## config.mk

```make
export PLATFORM = asap7
export DESIGN_NAME = uart_tx_fifo
export DESIGN_NICKNAME = d
export VERILOG_FILES = /design/src/rtl/uart_tx_fifo.sv
export SDC_FILE = /design/constraint.sdc
export NUM_CORES = 1
export LEC_CHECK = 0
export BUFFER_PORTS_ARGS = -buffer_cell BUFx4_ASAP7_75t_R
export CELL_PAD_IN_SITES_DETAIL_PLACEMENT = 1
export CELL_PAD_IN_SITES_GLOBAL_PLACEMENT = 1
export CORE_ASPECT_RATIO = 0.6
export CORE_MARGIN = 3
export CORE_UTILIZATION = 35
export CORNER = BC
export DETAILED_ROUTE_END_ITERATION = 6
export GPL_ROUTABILITY_DRIVEN = 0
export GPL_TIMING_DRIVEN = 0
export PLACE_DENSITY_LB_ADDON = 0.12
export SYNTH_ARGS = -nofsm -noshare
export SYNTH_HDL_FRONTEND = slang
export SYNTH_SLANG_ARGS = --single-unit
```

## constraint.sdc

```tcl
# times in ps, capacitances in fF
create_clock -name clk_i -period 400 [get_ports clk_i]
set_input_delay 80 -clock clk_i [delete_from_list [all_inputs] [get_ports clk_i]]
set_output_delay 80 -clock clk_i [all_outputs]
set_load 3 [all_outputs]
```

## src/rtl/uart_tx_fifo.sv

```systemverilog
// Byte FIFO that feeds a UART transmitter through a one-cycle start pulse and a busy handshake.
// Define UART_TX_FIFO_OVF_EN to add the overflow flag/counter ports (ovf_o, ovf_cnt_o).
`timescale 1ns/1ps
module uart_tx_fifo #(
  parameter int unsigned DEPTH_LOG2 = 4
) (
  input  logic                clk_i,
  input  logic                rst_i,
  input  logic [7:0]          s_data_i,
  input  logic                s_valid_i,
  output logic                s_ready_o,
  output logic [7:0]          tx_data_o,
  output logic                tx_en_o,
  input  logic                tx_busy_i,
  output logic [DEPTH_LOG2:0] fifo_level_o,
  output logic                fifo_empty_o,
  output logic                fifo_full_o
`ifdef UART_TX_FIFO_OVF_EN
  ,
  output logic                ovf_o,
  output logic [7:0]          ovf_cnt_o
`endif
);

  localparam int unsigned DEPTH = 1 << DEPTH_LOG2;
  localparam logic [DEPTH_LOG2:0] LEVEL_FULL = {1'b1, {DEPTH_LOG2{1'b0}}};

  typedef enum logic [2:0] {
    IDLE,
    LOAD,
    START,
    WAIT_BUSY,
    WAIT_DONE
  } state_t;

  state_t                  state_reg;
  state_t                  state_next;
  logic [7:0]              mem [DEPTH];
  logic [DEPTH_LOG2-1:0]   wr_ptr_reg;
  logic [DEPTH_LOG2-1:0]   rd_ptr_reg;
  logic [DEPTH_LOG2:0]     level_reg;
  logic [7:0]              tx_data_reg;
  logic                    tx_en_reg;
  logic                    push;
  logic                    pop;

  assign fifo_level_o = level_reg;
  assign fifo_empty_o = (level_reg == '0);
  assign fifo_full_o  = (level_reg == LEVEL_FULL);
  assign s_ready_o    = !fifo_full_o;
  assign push         = s_valid_i && s_ready_o;
  assign tx_data_o    = tx_data_reg;
  assign tx_en_o      = tx_en_reg;

  // Storage carries no reset so it maps onto block RAM; level alone decides validity.
  always_ff @(posedge clk_i) begin
    if (push) begin
      mem[wr_ptr_reg] <= s_data_i;
    end
  end

  always_ff @(posedge clk_i or posedge rst_i) begin
    if (rst_i) begin
      wr_ptr_reg <= '0;
      rd_ptr_reg <= '0;
      level_reg  <= '0;
    end else begin
      if (push) begin
        wr_ptr_reg <= wr_ptr_reg + 1'b1;
      end
      if (pop) begin
        rd_ptr_reg <= rd_ptr_reg + 1'b1;
      end
      if (push && !pop) begin
        level_reg <= level_reg + 1'b1;
      end else if (pop && !push) begin
        level_reg <= level_reg - 1'b1;
      end
    end
  end

  always_ff @(posedge clk_i or posedge rst_i) begin
    if (rst_i) begin
      state_reg <= IDLE;
    end else begin
      state_reg <= state_next;
    end
  end

  always_comb begin
    state_next = state_reg;
    pop        = 1'b0;
    case (state_reg)
      IDLE: begin
        if (!fifo_empty_o && !tx_busy_i) begin
          pop        = 1'b1;
          state_next = LOAD;
        end
      end
      LOAD:      state_next = START;
      START:     state_next = WAIT_BUSY;
      WAIT_BUSY: begin
        if (tx_busy_i) begin
          state_next = WAIT_DONE;
        end
      end
      WAIT_DONE: begin
        if (!tx_busy_i) begin
          state_next = IDLE;
        end
      end
      default:   state_next = IDLE;
    endcase
  end

  // The data register only changes on a pop, so it holds for the whole frame.
  always_ff @(posedge clk_i or posedge rst_i) begin
    if (rst_i) begin
      tx_data_reg <= 8'h00;
      tx_en_reg   <= 1'b0;
    end else begin
      tx_en_reg <= (state_next == START);
      if (pop) begin
        tx_data_reg <= mem[rd_ptr_reg];
      end
    end
  end

`ifdef UART_TX_FIFO_OVF_EN
  logic       ovf_reg;
  logic [7:0] ovf_cnt_reg;

  always_ff @(posedge clk_i or posedge rst_i) begin
    if (rst_i) begin
      ovf_reg     <= 1'b0;
      ovf_cnt_reg <= 8'h00;
    end else if (s_valid_i && fifo_full_o) begin
      ovf_reg <= 1'b1;
      if (ovf_cnt_reg != 8'hFF) begin
        ovf_cnt_reg <= ovf_cnt_reg + 8'd1;
      end
    end
  end

  assign ovf_o     = ovf_reg;
  assign ovf_cnt_o = ovf_cnt_reg;
`else
  // Pushes against a full FIFO are dropped without any record.
`endif

  a_tx_en_single: assert property (@(posedge clk_i) disable iff (rst_i) tx_en_o |=> !tx_en_o);
  a_level_range:  assert property (@(posedge clk_i) disable iff (rst_i) level_reg <= LEVEL_FULL);

endmodule

```

==> results of run 1 <==
==> how the worst max path moves through the flow <==
stage / end / slack [ps]
after floorplan: fifo_level_o[3] / 106
after global placement: fifo_level_o[3] / 83
after detailed placement: fifo_level_o[3] / 80
after CTS: fifo_level_o[3] / 71
after global routing: fifo_level_o[3] / 64
final: fifo_level_o[3] / 70
==> Yosys cell counts (all sizes together) (10+ instances only) <==
cell type  number  area (µm²)
AND2           56        4.90
AND3           14        1.22
AND5           10        2.74
AO21          189        16.8
AO221          16        2.33
BUF            63        6.18
DFFASRHQN      25        9.48
DFFHQN        128        37.3
INV            46        2.03
NAND2          19        1.66
NOR2          135        11.8
OA211          16        1.87
OR3            12        1.05
==> where the power goes <==
group          switching [W]  internal [W]
Clock               0.000272      0.000507
Sequential          0.000242       0.00114
Combinational       0.000752      0.000865
Total                0.00126       0.00251
==> area by class of cell <==
cell class,count,area [µm²]
Buffer,63,6.18
Clock buffer,25,6.98
Clock inverter,7,0.598
Fill cell,1671,170
Inverter,46,2.03
Multi-Input combinational cell,512,50.6
Sequential cell,153,46.8
Tap cell,96,2.80
Tie cell,25,1.09
Timing Repair Buffer,28,2.86
==> metal layers <==
metal | GRT usage | wire length [µm] | vias to the layer above
M3 | 0.109 | 1210 | 342
M2 | 0.151 | 1250 | 4131
M1 | - | - | 2724
M6 | 0 | 0 | 0
M5 | 0.0125 | 44 | 0
M7 | 0 | 0 | -
M4 | 0.0169 | 215 | 40
==> cells by family (layout without fill, tap and decap cells) <==
logic type	Yosys count	in the layout	share of synthesized area
AOI/OAI and AO/OA	244	244	0.228
xor gates and xnor gates	9	9	0.0137
adders and majority gates	2	2	0.00386
buffers and inverters	109	169	0.0777
DFF	153	153	0.443
other	1	25	0.000414
and+or+nand+nor	257	257	0.234
==> per-stage QoR <==
stage,std cells,util
after CTS,955,0.414
after floorplan,799,-
after global routing,955,0.414
after detailed placement,923,0.388
after global placement,923,0.388
final,955,0.414
==> flow_summary.html, run 1 <==
<table>
<tr><th>Metric</th><th>Value</th></tr>
<tr><th colspan="2">Status</th></tr>
<tr><td>Outcome</td><td>finished clean</td></tr>
<tr><th colspan="2">Worst setup path</th></tr>
<tr><td>Path length in cells of the critical path</td><td>10</td></tr>
<tr><td>Buffers and inverters on the worst path</td><td>2</td></tr>
<tr><td>Data required, critical path</td><td>~440 ps</td></tr>
<tr><td>Setup crit start kind</td><td>flop</td></tr>
<tr><td>Chain of cells forming the critical path</td><td>AND5x2, OR3x1, BUFx2, AND2x2, INVx1, FAx1, FAx1, AND3x1, AO21x1, XNOR2x2</td></tr>
<tr><td>Crit path kind</td><td>flop to flop</td></tr>
<tr><td>Worst EP arrival</td><td>around 370 ps</td></tr>
<tr><td>Largest stage delay, worst path</td><td>around 62 ps</td></tr>
<tr><td>Family with the most delay on the worst path</td><td>simple AND/OR/NAND/NOR gates</td></tr>
<tr><td>Critical path origin</td><td>fifo_level_o[2]</td></tr>
<tr><td>Crit. End Element</td><td>flop</td></tr>
<tr><td>Worst reg2reg endpoint</td><td>fifo_level_o[3]</td></tr>
<tr><td>RR Startpoint</td><td>fifo_level_o[2]</td></tr>
<tr><td>Slowest cell on the critical path</td><td>DFFASRHQNx1_ASAP7_75t_R</td></tr>
<tr><td>Most numerous cell on the critical path</td><td>FAx1_ASAP7_75t_R</td></tr>
<tr><td>Internal reg-to-reg setup slack</td><td>between 60 and 70 ps</td></tr>
<tr><td>Maximum fanout encountered on the critical timing path</td><td>10</td></tr>
<tr><td>R2R depth</td><td>10</td></tr>
<tr><th colspan="2">Placement</th></tr>
<tr><td>HPWL after DPL</td><td>a little over 2000 µm</td></tr>
<tr><td>Worst slack after detailed placement</td><td>~80 ps</td></tr>
<tr><td>Standard cell area after detailed placement</td><td>between 100 and 150 µm²</td></tr>
<tr><td>Port bufs</td><td>28</td></tr>
<tr><th colspan="2">Layout</th></tr>
<tr><td>Growth of design area from synthesis to finish</td><td>13.5%</td></tr>
<tr><td>Register with the highest flop count</td><td>mem</td></tr>
<tr><td>Top library cells by usage in the layout, fill and taps aside</td><td>AO21x1_ASAP7_75t_R (173), NOR2x1_ASAP7_75t_R (135), DFFHQNx1_ASAP7_75t_R (128)</td></tr>
<tr><td>Layout cell share with drive strength beyond 1</td><td>0.276</td></tr>
<tr><td>Max FFs per register</td><td>about 130</td></tr>
<tr><td>Final layout net count</td><td>860</td></tr>
<tr><td>Final Instance Area</td><td>~120 µm²</td></tr>
<tr><td>Most common cell after layout, fill and taps aside</td><td>AO21x1_ASAP7_75t_R</td></tr>
<tr><td>Final antenna diode count</td><td>0</td></tr>
<tr><th colspan="2">Job</th></tr>
<tr><td>Maximum Capacitance Violations</td><td>0</td></tr>
<tr><th colspan="2">Synthesis</th></tr>
<tr><td>Mapped Cells</td><td>roughly 780</td></tr>
<tr><td>Synth async-reset ratio</td><td>0.163</td></tr>
<tr><td>Post-Synthesis Mean Instance Area</td><td>around 0.14 µm²</td></tr>
<tr><td>Yosys warns</td><td>1</td></tr>
<tr><td>Number of synthesized register bits</td><td>153</td></tr>
<tr><td>Sequential fraction of the synthesis area</td><td>0.443</td></tr>
<tr><td>Unique cell type count in the Yosys netlist</td><td>33</td></tr>
<tr><td>Area of the mapped netlist</td><td>106 µm²</td></tr>
<tr><td>Prevailing post-synth register cell</td><td>DFFHQNx1_ASAP7_75t_R</td></tr>
<tr><th colspan="2">Drt</th></tr>
<tr><td>Post-detailed-route DRC marker count</td><td>0</td></tr>
<tr><td>Wire length per cell</td><td>between 2 and 3 µm</td></tr>
<tr><td>Overall routed net length</td><td>2720 µm</td></tr>
<tr><td>Iter 0 DRT Violations</td><td>roughly 180</td></tr>
<tr><td>Remaining antenna violation count</td><td>0</td></tr>
<tr><td>First drt pass iteration count</td><td>4</td></tr>
<tr><td>Detail-routed via count per cell</td><td>~7.6</td></tr>
<tr><td>Routed vias</td><td>slightly above 7k</td></tr>
<tr><th colspan="2">CTS</th></tr>
<tr><td>Max Buffers Root-to-Sink</td><td>2</td></tr>
<tr><td>H-tree Lvls</td><td>4</td></tr>
<tr><td>Buffer count from post-CTS setup fixing</td><td>0</td></tr>
<tr><td>CTS Buf Count</td><td>17</td></tr>
<tr><td>CTS sink count</td><td>153</td></tr>
<tr><td>Register clock-pin slew on the reported worst setup and hold paths</td><td>approximately 11 ps</td></tr>
<tr><td># resized after CTS</td><td>0</td></tr>
<tr><td>Clock tree from TritonCTS</td><td>done</td></tr>
<tr><td>Hold bufs inserted after CTS</td><td>0</td></tr>
<tr><td>Root Buffer</td><td>BUFx8_ASAP7_75t_R</td></tr>
<tr><td>Clock latency at the later pin of the worst-skew pair</td><td>62 ps</td></tr>
<tr><th colspan="2">Power and ir drop</th></tr>
<tr><td>Design Power</td><td>0.00378 W</td></tr>
<tr><td>Total power divided by cell area</td><td>~31000 mW/mm²</td></tr>
<tr><td>Maximum resistive drop on vdd</td><td>roughly 0.0067 V</td></tr>
<tr><td>Leak</td><td>roughly 70 nW</td></tr>
<tr><th colspan="2">GRT</th></tr>
<tr><td>Total congestion overflow after global routing</td><td>0</td></tr>
<tr><td>Global-route usage over all layers</td><td>0.0595</td></tr>
<tr><td>Maximum number of pins on one net before global-route repair</td><td>26</td></tr>
<tr><td>Vias in the first global route</td><td>6759</td></tr>
<tr><td>First-pass GRT wire length</td><td>4010 µm</td></tr>
<tr><th colspan="2">Timing</th></tr>
<tr><td>Finish-stage setup viols</td><td>0</td></tr>
<tr><td>Post-layout min period</td><td>between 300 and 400 ps</td></tr>
<tr><td>Hold_ws</td><td>roughly 42 ps</td></tr>
<tr><td>Highest attainable clock frequency</td><td>roughly 3.0 GHz</td></tr>
<tr><td>Pin slew with the least headroom to its limit</td><td>172 ps</td></tr>
<tr><td>Setup repair after global routing missed its margin</td><td>false</td></tr>
<tr><td>Post-Route Skew</td><td>~8.3 ps</td></tr>
<tr><td>Worst setup margin</td><td>69.8 ps</td></tr>
<tr><td>Final clock period utilization by the worst path</td><td>0.826</td></tr>
<tr><td>Rel. slew slack</td><td>0.464</td></tr>
<tr><td>Final max-slew violation count</td><td>0</td></tr>
<tr><td>Total Negative Setup Slacks</td><td>0 ps</td></tr>
<tr><td>Final hold violation count</td><td>0</td></tr>
<tr><th colspan="2">Floorplan</th></tr>
<tr><td>Cell row count</td><td>48</td></tr>
<tr><td>Die width</td><td>~28 µm</td></tr>
<tr><td>Initial Util</td><td>0.365</td></tr>
<tr><td>Vertical die dimension</td><td>approximately 19 µm</td></tr>
<tr><td>Area of the core</td><td>290 µm²</td></tr>
<tr><td>Die area</td><td>between 500 and 600 µm²</td></tr>
<tr><td>IO Count</td><td>29</td></tr>
<tr><th colspan="2">Min path</th></tr>
<tr><td>Launch point of the worst hold path</td><td>tx_busy_i</td></tr>
<tr><td>Hold Path Sink</td><td>state_reg[2]</td></tr>
<tr><td>Cell depth of the worst min-delay path</td><td>2</td></tr>
<tr><td>Class of the tightest hold or removal check</td><td>input port to flop</td></tr>
</table>
Note: power is estimated with default switching activity, not from simulation.
==> inputs of run 2 (changes only) <==
Settings changed: ABC_AREA from default to 1.
Clock period 400 ps to 280 ps, I/O delays scaled along.
==> run 2 against run 1 <==
Area after synthesis rose by 19%. Sequential power rose by 31%. Design area rose by 17%. Non-clock buffer count rose by 4. Register-to-register slack got worse by 51 ps.
==> flow_summary.html, run 2 <==
<table>
<tr><th>Metric</th><th>Value</th></tr>
<tr><th colspan="2">Status</th></tr>
<tr><td>Outcome</td><td>finished clean</td></tr>
<tr><th colspan="2">Synthesis</th></tr>
<tr><td>Mapped Cells</td><td>a little under 1k</td></tr>
<tr><td>Prevailing post-synth register cell</td><td>DFFHQNx1_ASAP7_75t_R</td></tr>
<tr><td>Unique cell type count in the Yosys netlist</td><td>30</td></tr>
<tr><td>Yosys warns</td><td>1</td></tr>
<tr><td>Most instantiated library cell after synthesis</td><td>INVx1_ASAP7_75t_R</td></tr>
<tr><td>Portion of synthesized cell area occupied by the leading cell type</td><td>0.296</td></tr>
<tr><td>Synth async-reset ratio</td><td>0.163</td></tr>
<tr><td>Post-Synthesis Mean Instance Area</td><td>between 0.1 and 0.15 µm²</td></tr>
<tr><td>Sequential fraction of the synthesis area</td><td>0.371</td></tr>
<tr><td>Top cell types by occurrence after synthesis</td><td>INVx1_ASAP7_75t_R (146), NAND2x1_ASAP7_75t_R (134), AOI21x1_ASAP7_75t_R (129)</td></tr>
<tr><td>Number of synthesized register bits</td><td>~150</td></tr>
<tr><td>Area contributors post-synth</td><td>DFFHQNx1_ASAP7_75t_R (30%), AOI21x1_ASAP7_75t_R (12%), NAND2x1_ASAP7_75t_R (9.3%)</td></tr>
<tr><td>Cell type with the highest aggregate area in the netlist</td><td>DFFHQNx1_ASAP7_75t_R</td></tr>
<tr><td>Area of the mapped netlist</td><td>126 µm²</td></tr>
<tr><th colspan="2">Power and ir drop</th></tr>
<tr><td>Maximum resistive drop on vdd</td><td>roughly 0.008 V</td></tr>
<tr><td>Leak</td><td>approximately 78 nW</td></tr>
<tr><td>Total power divided by cell area</td><td>approximately 42000 mW/mm²</td></tr>
<tr><th colspan="2">Floorplan</th></tr>
<tr><td>IO Count</td><td>29</td></tr>
<tr><td>Vertical die dimension</td><td>roughly 21 µm</td></tr>
<tr><td>Cell row count</td><td>53</td></tr>
<tr><td>Die width</td><td>slightly above 30 µm</td></tr>
<tr><td>Area of the core</td><td>roughly 350 µm²</td></tr>
<tr><td>Initial Util</td><td>0.360</td></tr>
<tr><td>Die area</td><td>between 600 and 700 µm²</td></tr>
<tr><th colspan="2">CTS</th></tr>
<tr><td>Root Buffer</td><td>BUFx8_ASAP7_75t_R</td></tr>
<tr><td>CTS Buf Count</td><td>17</td></tr>
<tr><td>CTS sink count</td><td>153</td></tr>
<tr><td>Clock latency at the later pin of the worst-skew pair</td><td>64 ps</td></tr>
<tr><td>Register clock-pin slew on the reported worst setup and hold paths</td><td>roughly 12 ps</td></tr>
<tr><td># resized after CTS</td><td>0</td></tr>
<tr><td>Max Buffers Root-to-Sink</td><td>2</td></tr>
<tr><td>Clock tree from TritonCTS</td><td>done</td></tr>
<tr><td>Hold bufs inserted after CTS</td><td>0</td></tr>
<tr><td>H-tree Lvls</td><td>4</td></tr>
<tr><th colspan="2">Layout</th></tr>
<tr><td>Final antenna diode count</td><td>0</td></tr>
<tr><td>Final layout net count</td><td>~1.1k</td></tr>
<tr><td>Number of standard cells in the layout, taps in and fillers out</td><td>between 1k and 1.5k</td></tr>
<tr><td>Top library cells by usage in the layout, fill and taps aside</td><td>INVx1_ASAP7_75t_R (146), NAND2x1_ASAP7_75t_R (133), AOI21x1_ASAP7_75t_R (129)</td></tr>
<tr><td>Max FFs per register</td><td>128</td></tr>
<tr><td>Most common cell after layout, fill and taps aside</td><td>INVx1_ASAP7_75t_R</td></tr>
<tr><td>Growth of design area from synthesis to finish</td><td>11.5%</td></tr>
<tr><td>Layout cell share with drive strength beyond 1</td><td>0.225</td></tr>
<tr><td>Register with the highest flop count</td><td>mem</td></tr>
<tr><td>Final Instance Area</td><td>approximately 140 µm²</td></tr>
<tr><th colspan="2">Worst setup path</th></tr>
<tr><td>RR Startpoint</td><td>state_reg[2]</td></tr>
<tr><td>Slowest cell on the critical path</td><td>DFFASRHQNx1_ASAP7_75t_R</td></tr>
<tr><td>Largest stage delay, worst path</td><td>56 ps</td></tr>
<tr><td>Crit. End Element</td><td>flop</td></tr>
<tr><td>Path length in cells of the critical path</td><td>10</td></tr>
<tr><td>Family with the most delay on the worst path</td><td>simple AND/OR/NAND/NOR gates</td></tr>
<tr><td>Internal reg-to-reg setup slack</td><td>about 18 ps</td></tr>
<tr><td>Chain of cells forming the critical path</td><td>NAND2x1, NOR2x1, OAI21x1, NAND2x2, FAx1, FAx1, BUFx3, OAI21x1, NAND3x1, NAND2x1</td></tr>
<tr><td>Maximum fanout encountered on the critical timing path</td><td>6</td></tr>
<tr><td>R2R depth</td><td>10</td></tr>
<tr><td>Setup crit start kind</td><td>flop</td></tr>
<tr><td>Worst EP arrival</td><td>305 ps</td></tr>
<tr><td>Worst reg2reg endpoint</td><td>fifo_level_o[3]</td></tr>
<tr><td>Buffers and inverters on the worst path</td><td>1</td></tr>
<tr><td>Critical path origin</td><td>state_reg[2]</td></tr>
<tr><td>Crit path kind</td><td>flop to flop</td></tr>
<tr><td>End point of the critical path</td><td>fifo_level_o[3]</td></tr>
<tr><td>Data required, critical path</td><td>roughly 320 ps</td></tr>
<tr><th colspan="2">Drt</th></tr>
<tr><td>Post-detailed-route DRC marker count</td><td>0</td></tr>
<tr><td>First drt pass iteration count</td><td>3</td></tr>
<tr><td>Remaining antenna violation count</td><td>0</td></tr>
<tr><td>Overall routed net length</td><td>around 3200 µm</td></tr>
<tr><td>Iter 0 DRT Violations</td><td>between 60 and 70</td></tr>
<tr><td>Wire length per cell</td><td>around 2.7 µm</td></tr>
<tr><td>Detail-routed via count per cell</td><td>slightly above 7</td></tr>
<tr><td>Routed vias</td><td>roughly 8.2k</td></tr>
<tr><th colspan="2">GRT</th></tr>
<tr><td>Total congestion overflow after global routing</td><td>0</td></tr>
<tr><td>First-pass GRT wire length</td><td>4600 µm</td></tr>
<tr><td>Global-route usage over all layers</td><td>0.0609</td></tr>
<tr><td>Maximum number of pins on one net before global-route repair</td><td>26</td></tr>
<tr><td>Vias in the first global route</td><td>around 7.3k</td></tr>
<tr><th colspan="2">Timing</th></tr>
<tr><td>Pin slew with the least headroom to its limit</td><td>approximately 180 ps</td></tr>
<tr><td>Post-Route Skew</td><td>7.97 ps</td></tr>
<tr><td>Rel. slew slack</td><td>0.452</td></tr>
<tr><td>Final clock period utilization by the worst path</td><td>0.935</td></tr>
<tr><td>Post-layout min period</td><td>262 ps</td></tr>
<tr><td>Final hold violation count</td><td>0</td></tr>
<tr><td>Setup repair after global routing missed its margin</td><td>false</td></tr>
<tr><td>Hold_ws</td><td>approximately 23 ps</td></tr>
<tr><td>Finish-stage setup viols</td><td>0</td></tr>
<tr><td>Highest attainable clock frequency</td><td>around 3.8 GHz</td></tr>
<tr><td>Total Negative Setup Slacks</td><td>0 ps</td></tr>
<tr><td>Worst setup margin</td><td>about 18 ps</td></tr>
<tr><td>Final max-slew violation count</td><td>0</td></tr>
<tr><th colspan="2">Placement</th></tr>
<tr><td>Port bufs</td><td>20</td></tr>
<tr><td>HPWL after DPL</td><td>about 2400 µm</td></tr>
<tr><td>Worst slack after detailed placement</td><td>-26.9 ps</td></tr>
<tr><td>Count of placed standard cells including taps</td><td>about 1.1k</td></tr>
<tr><td>Standard cell area after detailed placement</td><td>132 µm²</td></tr>
<tr><th colspan="2">Job</th></tr>
<tr><td>Maximum Capacitance Violations</td><td>0</td></tr>
<tr><th colspan="2">Min path</th></tr>
<tr><td>Class of the tightest hold or removal check</td><td>input port to flop</td></tr>
</table>
==> run 2: cell types whose count changed in the layout (fill, tap and decap cells not counted), moves of 56 or more <==
cell	before	now
OA21x2_ASAP7_75t_R	4	73
NAND2x1_ASAP7_75t_R	19	133
NOR2x1_ASAP7_75t_R	135	77
NOR3x1_ASAP7_75t_R	1	57
AOI21x1_ASAP7_75t_R	1	129
INVx1_ASAP7_75t_R	45	146
AO21x1_ASAP7_75t_R	173	19
==> run 2: power breakdown <==
group / total [W] / leakage (nW) / switching, W / internal [W]
registers: 0.00181 / 21.6 / 0.000235 / 0.00158
logic: 0.00298 / 48.7 / 0.00187 / 0.00111
clock network: 0.00116 / 7.75 / 0.000398 / 0.000765
==> run 2: cell type report <==
cell class	instances	area (µm²)
multi-input combinational	593	66.3
timing repair buffer	25	2.48
inverter	154	6.91
tie	25	1.09
sequential	153	46.8
tap	106	3.09
clock inverter	5	0.481
fill	2073	209
clock buffer	26	7.38
buffer	70	6.12
==> run 2: kinds of logic (layout without fill, tap and decap cells) <==
| kind of cell | count (synthesis) | count (layout) | synth area share |
|---|---|---|---|
| XOR/XNOR | 9 | 9 | 0.0116 |
| adder cells (fa/ha/maj) | 2 | 2 | 0.00324 |
| buffers and inverters | 224 | 280 | 0.103 |
| other | 1 | 25 | 0.000347 |
| flip-flops | 153 | 153 | 0.371 |
| AND/OR/NAND/NOR | 307 | 307 | 0.265 |
| AO/OA/AOI/OAI | 275 | 275 | 0.246 |
==> run 2: how the worst min path moves through the flow <==
stage,startpoint,cells after the start,end
detailed placement,mem[13][2],3,mem[13][2]
floorplan,mem[11][3],3,mem[11][3]
CTS,s_data_i[2],3,mem[12][2]
finish,s_data_i[2],3,mem[12][2]
global placement,mem[11][6],3,mem[11][6]
global route,tx_busy_i,3,state_reg[2]
==> run 2: repair_timing <==
action	4_1_cts	5_1_grt
setup endpoints to repair	3	2
hold endpoints to repair	0	0
pin swaps	2	6
setup buffers	4	1
==> run 2: routing by layer <==
| layer | up-vias | routed length, µm | global-route usage |
|---|---|---|---|
| M1 | 3174 | - | - |
| M2 | 4773 | 1650 | 0.170 |
| M3 | 253 | 1230 | 0.0958 |
| M4 | 47 | 216 | 0.0198 |
| M5 | 0 | 63 | 0.0134 |
| M6 | 0 | 0 | 0 |
| M7 | - | 0 | 0 |
==> run 2: worst reg2reg max path, stage by stage, from the launching register on <==
cell	delay [ps]
DFFASRHQNx1_ASAP7_75t_R	56
NAND2x1_ASAP7_75t_R	22
NOR2x1_ASAP7_75t_R	17
OAI21x1_ASAP7_75t_R	20
NAND2x2_ASAP7_75t_R	17
FAx1_ASAP7_75t_R	39
FAx1_ASAP7_75t_R	25
BUFx3_ASAP7_75t_R	21
OAI21x1_ASAP7_75t_R	7
NAND3x1_ASAP7_75t_R	10
NAND2x1_ASAP7_75t_R	11
==> run 2: metrics by stage <==
step | total power (W) | utilization
floorplan | 0.00436 | -
global placement | 0.00480 | 0.378
detailed placement | 0.00481 | 0.378
CTS | 0.00599 | 0.402
global route | 0.00618 | 0.402
finish | 0.00595 | 0.402
